File: config.mk
export PLATFORM = ihp-sg13g2
export DESIGN_NAME = node_input_buffer_flat
export DESIGN_NICKNAME = d
export VERILOG_FILES = /design/src/rtl/noc_pkg.sv /design/src/rtl/node_port.sv /design/src/rtl/flit_fifo_mem.sv /design/src/rtl/node_input_buffer.sv /design/src/flat_wrapper.sv
export SDC_FILE = /design/constraint.sdc
export NUM_CORES = 1
export LEC_CHECK = 0
export BUFFER_PORTS_ARGS = -buffer_cell sg13g2_buf_2
export CELL_PAD_IN_SITES_DETAIL_PLACEMENT = 0
export CELL_PAD_IN_SITES_GLOBAL_PLACEMENT = 1
export CORE_UTILIZATION = 30
export CTS_BUF_LIST = sg13g2_buf_16
export DETAILED_ROUTE_END_ITERATION = 10
export PLACE_DENSITY_LB_ADDON = 0.1
export SLEW_MARGIN = 20
export SYNTH_ARGS = -nofsm -noshare
export SYNTH_HDL_FRONTEND = slang
export SYNTH_SLANG_ARGS = --single-unit
File: constraint.sdc
create_clock -name clk -period 1.3 [get_ports clk]
set_clock_uncertainty 0.15 [all_clocks]
set_input_delay 0.26 -clock clk [delete_from_list [all_inputs] [get_ports clk]]
set_output_delay 0.26 -clock clk [all_outputs]
set_load 0.01 [all_outputs]
File: src/rtl/noc_pkg.sv
// Shared NoC types: the opaque flit carried on every inter-node link.
package noc_pkg;
  localparam int FLIT_W = 8;
  typedef logic [FLIT_W-1:0] flit_t;
endpackage

File: src/rtl/node_port.sv
// Inter-node link bundle: flit/enable travel downstream, ack travels back upstream.
interface node_port;
  import noc_pkg::*;
  flit_t flit;
  logic  enable;
  logic  ack;

  modport down(input flit, input enable, output ack);
  modport up(output flit, output enable, input ack);
endinterface

File: src/rtl/flit_fifo_mem.sv
// DEPTH x flit_t storage with one write port and one asynchronous read port; contents never reset.
module flit_fifo_mem
  import noc_pkg::*;
#(
  parameter int DEPTH = 4,
  parameter int PTR_W = $clog2(DEPTH)
) (
  input  logic             clk,
  input  logic             wr_en,
  input  logic [PTR_W-1:0] wr_addr,
  input  flit_t            wr_data,
  input  logic [PTR_W-1:0] rd_addr,
  output flit_t            rd_data
);
  flit_t mem [DEPTH];

  always_ff @(posedge clk) begin
    if (wr_en) mem[wr_addr] <= wr_data;
  end

  assign rd_data = mem[rd_addr];
endmodule

File: src/rtl/node_input_buffer.sv
// Per-port receive FIFO terminating one inter-node link and re-presenting flits toward the router.
// Optional cut-through when empty: define NODE_INPUT_BUFFER_BYPASS_EN.
module node_input_buffer
  import noc_pkg::*;
#(
  parameter int DEPTH = 4,
  parameter int CNT_W = $clog2(DEPTH + 1)
) (
  input  logic             clk,
  input  logic             rst_n,
  node_port.down           link_in,
  node_port.up             link_out,
  output logic [CNT_W-1:0] occupancy
);
  localparam int PTR_W = $clog2(DEPTH);

  if (DEPTH < 2 || (DEPTH & (DEPTH - 1)) != 0) begin : g_depth_chk
    $error("node_input_buffer: DEPTH must be a power of two and at least 2");
  end

  logic [PTR_W-1:0] wr_ptr;
  logic [PTR_W-1:0] rd_ptr;
  flit_t            rd_data;
  logic             full;
  logic             empty;
  logic             push;
  logic             pop;

  assign full  = (occupancy == CNT_W'(DEPTH));
  assign empty = (occupancy == '0);

  // ack depends on the counter only, so a pop at full cannot open the link this cycle
  assign link_in.ack = !full;

`ifdef NODE_INPUT_BUFFER_BYPASS_EN
  logic bypass_xfer;

  assign link_out.enable = empty ? link_in.enable : 1'b1;
  assign link_out.flit   = empty ? link_in.flit   : rd_data;
  assign bypass_xfer     = empty && link_in.enable && link_out.ack;
  assign push            = link_in.enable && link_in.ack && !bypass_xfer;
  assign pop             = !empty && link_out.ack;
`else
  assign link_out.enable = !empty;
  assign link_out.flit   = rd_data;
  assign push            = link_in.enable && link_in.ack;
  assign pop             = link_out.enable && link_out.ack;
`endif

  flit_fifo_mem #(
    .DEPTH(DEPTH),
    .PTR_W(PTR_W)
  ) u_mem (
    .clk    (clk),
    .wr_en  (push),
    .wr_addr(wr_ptr),
    .wr_data(link_in.flit),
    .rd_addr(rd_ptr),
    .rd_data(rd_data)
  );

  // Pointers wrap naturally because DEPTH is a power of two
  always_ff @(posedge clk or negedge rst_n) begin
    if (!rst_n) begin
      wr_ptr    <= '0;
      rd_ptr    <= '0;
      occupancy <= '0;
    end else begin
      if (push) wr_ptr <= wr_ptr + 1'b1;
      if (pop)  rd_ptr <= rd_ptr + 1'b1;
      unique case ({push, pop})
        2'b10:   occupancy <= occupancy + 1'b1;
        2'b01:   occupancy <= occupancy - 1'b1;
        default: occupancy <= occupancy;
      endcase
    end
  end
endmodule

File: src/flat_wrapper.sv
// flat-port wrapper written by rule: the top's interface ports become plain ports
module node_input_buffer_flat import noc_pkg::*;
#(
  parameter int DEPTH = 4,
  parameter int CNT_W = $clog2(DEPTH + 1)
)
  (clk, rst_n, occupancy, link_in_flit, link_in_enable, link_in_ack, link_out_flit, link_out_enable, link_out_ack);
  node_port link_in_i ();
  node_port link_out_i ();
  input  logic clk;
  input  logic rst_n;
  output logic [CNT_W-1:0] occupancy;
  input wire logic [$bits(link_in_i.flit)-1:0] link_in_flit;
  input wire logic [$bits(link_in_i.enable)-1:0] link_in_enable;
  output wire logic [$bits(link_in_i.ack)-1:0] link_in_ack;
  output wire logic [$bits(link_out_i.flit)-1:0] link_out_flit;
  output wire logic [$bits(link_out_i.enable)-1:0] link_out_enable;
  input wire logic [$bits(link_out_i.ack)-1:0] link_out_ack;
  assign link_in_i.flit = link_in_flit;
  assign link_in_i.enable = link_in_enable;
  assign link_in_ack = link_in_i.ack;
  assign link_out_flit = link_out_i.flit;
  assign link_out_enable = link_out_i.enable;
  assign link_out_i.ack = link_out_ack;
  node_input_buffer #(.DEPTH(DEPTH), .CNT_W(CNT_W)) u_core (.clk(clk), .rst_n(rst_n), .link_in(link_in_i), .link_out(link_out_i), .occupancy(occupancy));
endmodule
==> impl_metrics.csv, run 1 <==
group,metric,value,unit
status,status,"finished, final reports clean",
worst_hold_path,holdPathStages,3,
sta,drv_slew,0,
sta,post-route-min-period,1.229,ns
pwr,p_comb_frac,0.277,
critical_path,worst_path_dominant_cell_family,"multiplexers",
sta,hold_violations,0,
critical_path,cp_num_buf_inv,2,
sta,fin_tns_setup,0,ns
global_route,grt_max_degree,9,
floorplan,ioPinCount,25,
floorplan,die_y,140.5,um
critical_path,crit_path_start_kind,"flip-flop",
global_route,antenna_found_initial,0,
clocking,h-tree-depth,3,
clocking,numCtsBuffers,9,
drt,drtIter0Drc,41,
drt,vias_per_cell,5.477,
floorplan,core_area,0.01073,mm^2
critical_path,reg2reg_depth,5,
pwr,p_leak,438.2,nW
critical_path,crit_chain,"buf_2 -> mux4_1 -> buf_2",
placed_design,portBuffers,24,
pwr,p_switching,0.001190,W
critical_path,cp_slowest_cell,"mux4_1",
finish,drive_above_1_share,0.2256,
critical_path,cp-endpoint,"link_out_flit[5]",
finish,area_delta_synth_final,26.86,%
global_route,grt_pass1_vias,1199,
synthesis,synth-seq-cells,39,
critical_path,crit_arrival,0.82,ns
global_route,grt_pass1_wl,8265,um
sta,setup_violations,0,
clocking,clock_latency,0.16,ns
placed_design,dp_cells,185,
pwr,pwr-share-clk,0.248,
critical_path,crit_top_cell,"buf_2",
pwr,cellPowerDensity,1332,mW/mm^2
synthesis,netlist_top_cells_area,"dfrbpq_1, mux2_1, mux4_1, buf_8, xnor2_1",
drt,wl_per_cell,27.75,um
critical_path,cp_max_fo,4,
drt,wl,5412,um
finish,fin_cells,195,
job,max_cap_violations,0,
critical_path,timing.rr.start,"u_core.wr_ptr[0]",
placed_design,dpl.hpwl,3883,um
floorplan,dieArea,0.01973,mm^2
pwr,cellInternalPower,0.004449,W
clocking,clock-root-buffer,"buf_16",
sta,slew_headroom,0.9260,
critical_path,cp.required,0.89,ns
drt,drc,0,
floorplan,start_util,0.3110,
critical_path,r2r_slack,0.22,ns
synthesis,syn_area_per_cell,26.27,um^2
finish,nets,208,
sta,rsz0062_at_grt,"no",
drt,postRouteAntennaNets,0,
synthesis,synth_area,0.003337,mm^2
global_route,grt_use_total,0.04077,
critical_path,endpoint_kind,"output pin",
drt,route.vias.total,1068,
critical_path,criticalPathCategory,"flip-flop to output pin",
clocking,clock_path_buffers,2,
sta,max_freq,813.6,MHz
synthesis,ys_seq_area_frac,0.5726,
synthesis,postSynthCellCount,127,
pwr,swShare,0.2110,
critical_path,reg2reg_to,"u_core.u_mem.mem[1][1]",
clocking,hold_buffers,0,
floorplan,die_w,140.5,um
pwr,seq_power_share,0.475,
sta,whs,0.1535,ns
drt,route.top_layer_used,"Metal4",
floorplan,fp-row-count,27,
sta,timing.final.crit_share,0.9455,
finish,n_antenna_cell,0,
synthesis,synth_warnings,1,
critical_path,startpoint,"u_core.rd_ptr[0]",
synthesis,yosysTopAreaCell,"dfrbpq_1",
placed_design,place.gp.congestion,0.4634,
worst_hold_path,hp-class,"primary input to flip-flop",
sta,tightest_slew,0.1855,ns
drt,drt-metal2-wl,2964,um
clocking,tritoncts,"built",
sta,drv_fanout,0,
synthesis,synth_top_area_frac,0.5726,
drt,route.metal4.wl,17,um
critical_path,cpPeakStageDelay,0.25,ns
critical_path,path_depth,3,
pwr,vdd_drop_max,7.878,mV
synthesis,synthDistinctLibCells,26,
drt,wl_metal3,2431,um
clocking,path_clk_slew,0.02,ns
drt,dr.pass1.iters,4,
clocking,clock_sinks,39,
floorplan,taps,0,
global_route,gr-total-overflow,0,
power by group through the flow:
stage	sequential, W	clock [W]	combinational (W)
2_1_floorplan	0.00262	0	0.00112
6_report	0.00268	0.00140	0.00156
3_5_place_dp	0.00270	0	0.00158
5_1_grt	0.00273	0.00147	0.00171
4_1_cts	0.00269	0.00142	0.00160
3_3_place_gp	0.00268	0	0.00155
how the worst min path moves through the flow:
stage | startpoint | to | slack, ns
floorplan | u_core.wr_ptr[0] | u_core.wr_ptr[0] | 0.13
global placement | u_core.wr_ptr[0] | u_core.wr_ptr[0] | 0.15
detailed placement | u_core.wr_ptr[0] | u_core.wr_ptr[0] | 0.15
CTS | link_in_enable | u_core.wr_ptr[0] | 0.14
global route | link_in_flit[6] | u_core.u_mem.mem[3][6] | 0.15
finish | link_in_enable | u_core.wr_ptr[0] | 0.15
sequential cells by signal, summed over array words and instances, names as in the netlist:
name / flops
u_core.wr_ptr: 2
u_core.u_mem.mem: 32
u_core.rd_ptr: 2
u_core.occupancy: 3
worst reg2reg max path: stages, from the launching register on:
cell,delay (ns)
dfrbpq_1,0.21
nand2_1,0.08
a21oi_2,0.09
nor2b_1,0.15
buf_8,0.12
mux2_1,0.16
cell families (layout without fill, tap and decap cells):
logic type	count (synthesis)	after routing	share of synthesized area
AOI/OAI and AO/OA	7	7	0.02175
xor gates and xnor gates	5	5	0.02175
and+or+nand+nor	22	22	0.06090
DFF	39	39	0.5726
other	1	32	0.002175
muxes	42	42	0.2762
buffers and inverters	11	48	0.04459
metrics by stage:
stage / power [W] / util / cell area, um^2 / setup WS [ns]
2_1_floorplan: 0.003743 / - / 3562 / 0.1866
3_3_place_gp: 0.004234 / 0.3545 / 3803 / 0.1084
3_5_place_dp: 0.004272 / 0.3545 / 3803 / 0.08402
4_1_cts: 0.005701 / 0.3937 / 4224 / 0.02974
5_1_grt: 0.005906 / 0.3946 / 4233 / 0.008037
6_report: 0.005640 / 0.3946 / 4233 / 0.07087
Yosys cell counts:
cell type	n
a21oi_1	3
and2_1	1
buf_4	3
a21oi_2	1
xnor2_1	4
nand2b_1	2
mux4_1	8
buf_2	1
nand2_1	5
nor3_1	3
a21o_1	1
dfrbpq_1	39
nand2_2	1
and4_2	1
tiehi	1
nor2b_1	2
and4_1	1
mux2_1	34
buf_8	3
nand3_1	3
nor2_1	2
buf_1	2
inv_1	2
nor2_2	1
xor2_1	1
o21ai_1	2
metal layers:
metal | global-route usage | vias to the layer above
Metal5 | 0 | -
Metal4 | 0 | 0
Metal3 | 0.06825 | 4
Metal2 | 0.09814 | 458
Metal1 | - | 606
timing repair:
action | in CTS | in global routing
cloned | 0 | 0
setup buffers | 0 | 0
resized for setup | 2 | 1
setup endpoints to repair | 6 | 1
pin swaps | 0 | 0
layout make-up:
| class | instances | area, um^2 |
|---|---|---|
| Fill cell | 648 | 6496 |
| Sequential cell | 39 | 1911 |
| Multi-Input combinational cell | 76 | 1270 |
| Clock buffer | 9 | 408.2 |
| Timing Repair Buffer | 36 | 395.5 |
| Tie cell | 32 | 232.2 |
| Inverter | 2 | 10.89 |
| Clock inverter | 1 | 5.443 |
placed cells by master (no fill, tap or decap), drive strengths merged:
master | Yosys | routed
buf | 9 | 45
dfrbpq | 39 | 39
mux2 | 34 | 34
tiehi | 1 | 32
mux4 | 8 | 8
nand2 | 6 | 6
xnor2 | 4 | 4
a21oi | 4 | 4
inv | 2 | 3
nor3 | 3 | 3
nand3 | 3 | 3
nor2 | 3 | 3
nand2b | 2 | 2
nor2b | 2 | 2
o21ai | 2 | 2
and4 | 2 | 2
and2 | 1 | 1
a21o | 1 | 1
xor2 | 1 | 1
Note: power is estimated with default switching activity, not from simulation.
==> run 2: changes to the inputs <==
Settings changed: CORE_ASPECT_RATIO set to 0.5.
==> impl_metrics.csv, run 2 (synthesis results as in run 1) <==
group,metric,value,unit
status,status,"finished, final reports clean",
critical_path,cp.required,0.89,ns
critical_path,criticalPathCategory,"flip-flop to output pin",
clocking,hold_buffers,0,
worst_hold_path,hp-class,"flip-flop to flip-flop",
drt,wl,5164,um
sta,drv_fanout,0,
finish,fin_area,0.004211,mm^2
finish,nets,207,
finish,largest_reg_flops,32,
job,max_cap_violations,0,
sta,timing.final.crit_share,0.9506,
floorplan,taps,0,
clocking,clock_sinks,39,
floorplan,core_area,0.01069,mm^2
finish,final_common_cell,"dfrbpq_1",
sta,tightest_slew,0.1572,ns
clocking,path_clk_slew,0.02,ns
clocking,tritoncts,"built",
global_route,grt_use_total,0.03701,
drt,drtIter0Drc,15,
clocking,clock_latency,0.16,ns
pwr,cellPowerDensity,1323,mW/mm^2
finish,final_cell_mix,"dfrbpq_1, mux2_1, tiehi, buf_2, buf_16",
finish,regMostFlops,"u_core.u_mem.mem",
clocking,clock-root-buffer,"buf_16",
clocking,post_cts_resized,0,
sta,drv_slew,0,
finish,reg.largest.list,"u_core.u_mem.mem x32, u_core.occupancy x3",
finish,n_antenna_cell,0,
sta,whs,0.1248,ns
global_route,grt_pass1_wl,7905,um
drt,postRouteAntennaNets,0,
sta,fin_tns_setup,0,ns
clocking,cts_setup_buffers,0,
clocking,numCtsBuffers,9,
finish,drive_above_1_share,0.2268,
critical_path,endpoint_kind,"output pin",
floorplan,die_w,184.1,um
placed_design,place_area,0.003798,mm^2
finish,area_delta_synth_final,26.21,%
sta,setup_violations,0,
placed_design,pre_cts_slack,0.08896,ns
critical_path,crit_path_start_kind,"flip-flop",
floorplan,dieArea,0.02018,mm^2
placed_design,dpl.hpwl,3625,um
global_route,grt_max_degree,9,
clocking,h-tree-depth,3,
clocking,clock_path_buffers,2,
sta,post-route-min-period,1.236,ns
finish,fin_util,0.3941,
floorplan,start_util,0.3122,
floorplan,ioPinCount,25,
drt,wl_per_cell,26.62,um
drt,route.vias.total,1092,
sta,worst_slack,0.06426,ns
floorplan,die_y,109.6,um
drt,drc,0,
global_route,grt_pass1_vias,1234,
pwr,p_leak,438.4,nW
sta,rsz0062_at_grt,"no",
floorplan,fp-row-count,19,
global_route,antenna_found_initial,0,
pwr,vdd_drop_max,14.69,mV
critical_path,cp_max_fo,8,
drt,dr.pass1.iters,4,
sta,slew_headroom,0.9373,
sta,hold_violations,0,
critical_path,crit_arrival,0.83,ns
sta,max_freq,809.2,MHz
placed_design,place.gp.congestion,0.4808,
placed_design,portBuffers,24,
drt,vias_per_cell,5.629,
global_route,gr-total-overflow,0,
run 2: routing by layer:
metal	global-route usage	vias to the layer above	wire (um)
Metal4	0	0	14
Metal2	0.07574	490	2435
Metal1	-	600	-
Metal3	0.07207	2	2715
Metal5	0	-	0
run 2: metrics by stage:
stage                     cells  total power, W
after floorplan             158        0.003743
after global placement      184        0.004227
after detailed placement    184        0.004231
after CTS                   194        0.005652
after global routing        194        0.005845
final                       194        0.005570
run 2: final cells by class:
class,count,area [um^2]
Clock buffer,9,408.2
Clock inverter,1,5.443
Fill cell,632,6476
Inverter,2,10.89
Multi-Input combinational cell,76,1270
Sequential cell,39,1911
Tie cell,32,232.2
Timing Repair Buffer,35,373.8
run 2: critical path, stage by stage, from the launching register on:
cell and delay, ns:
dfrbpq_1 0.21, buf_8 0.13, mux4_1 0.23, buf_2 0.09
run 2: worst paths after layout:
path / start / endpoint / slack, ns / cells past startpoint
worst max-delay path: u_core.rd_ptr[0] / link_out_flit[3] / 0.06 / 3
worst min-delay path: u_core.rd_ptr[1] / u_core.rd_ptr[1] / 0.12 / 1
worst max register to register: u_core.wr_ptr[0] / u_core.u_mem.mem[1][6] / 0.23 / 5
worst min register to register: u_core.rd_ptr[1] / u_core.rd_ptr[1] / 0.12 / 1
max in group asynchronous: rst_n / u_core.rd_ptr[0] / 0.77 / 1
min in group asynchronous: rst_n / u_core.occupancy[1] / 0.21 / 1
run 2: where the power goes:
group          total [W]  internal (W)  switching (W)
combinational    0.00152      0.000964       0.000553
sequential       0.00266       0.00245       0.000212
clock            0.00139       0.00101       0.000382
total            0.00557       0.00442        0.00115
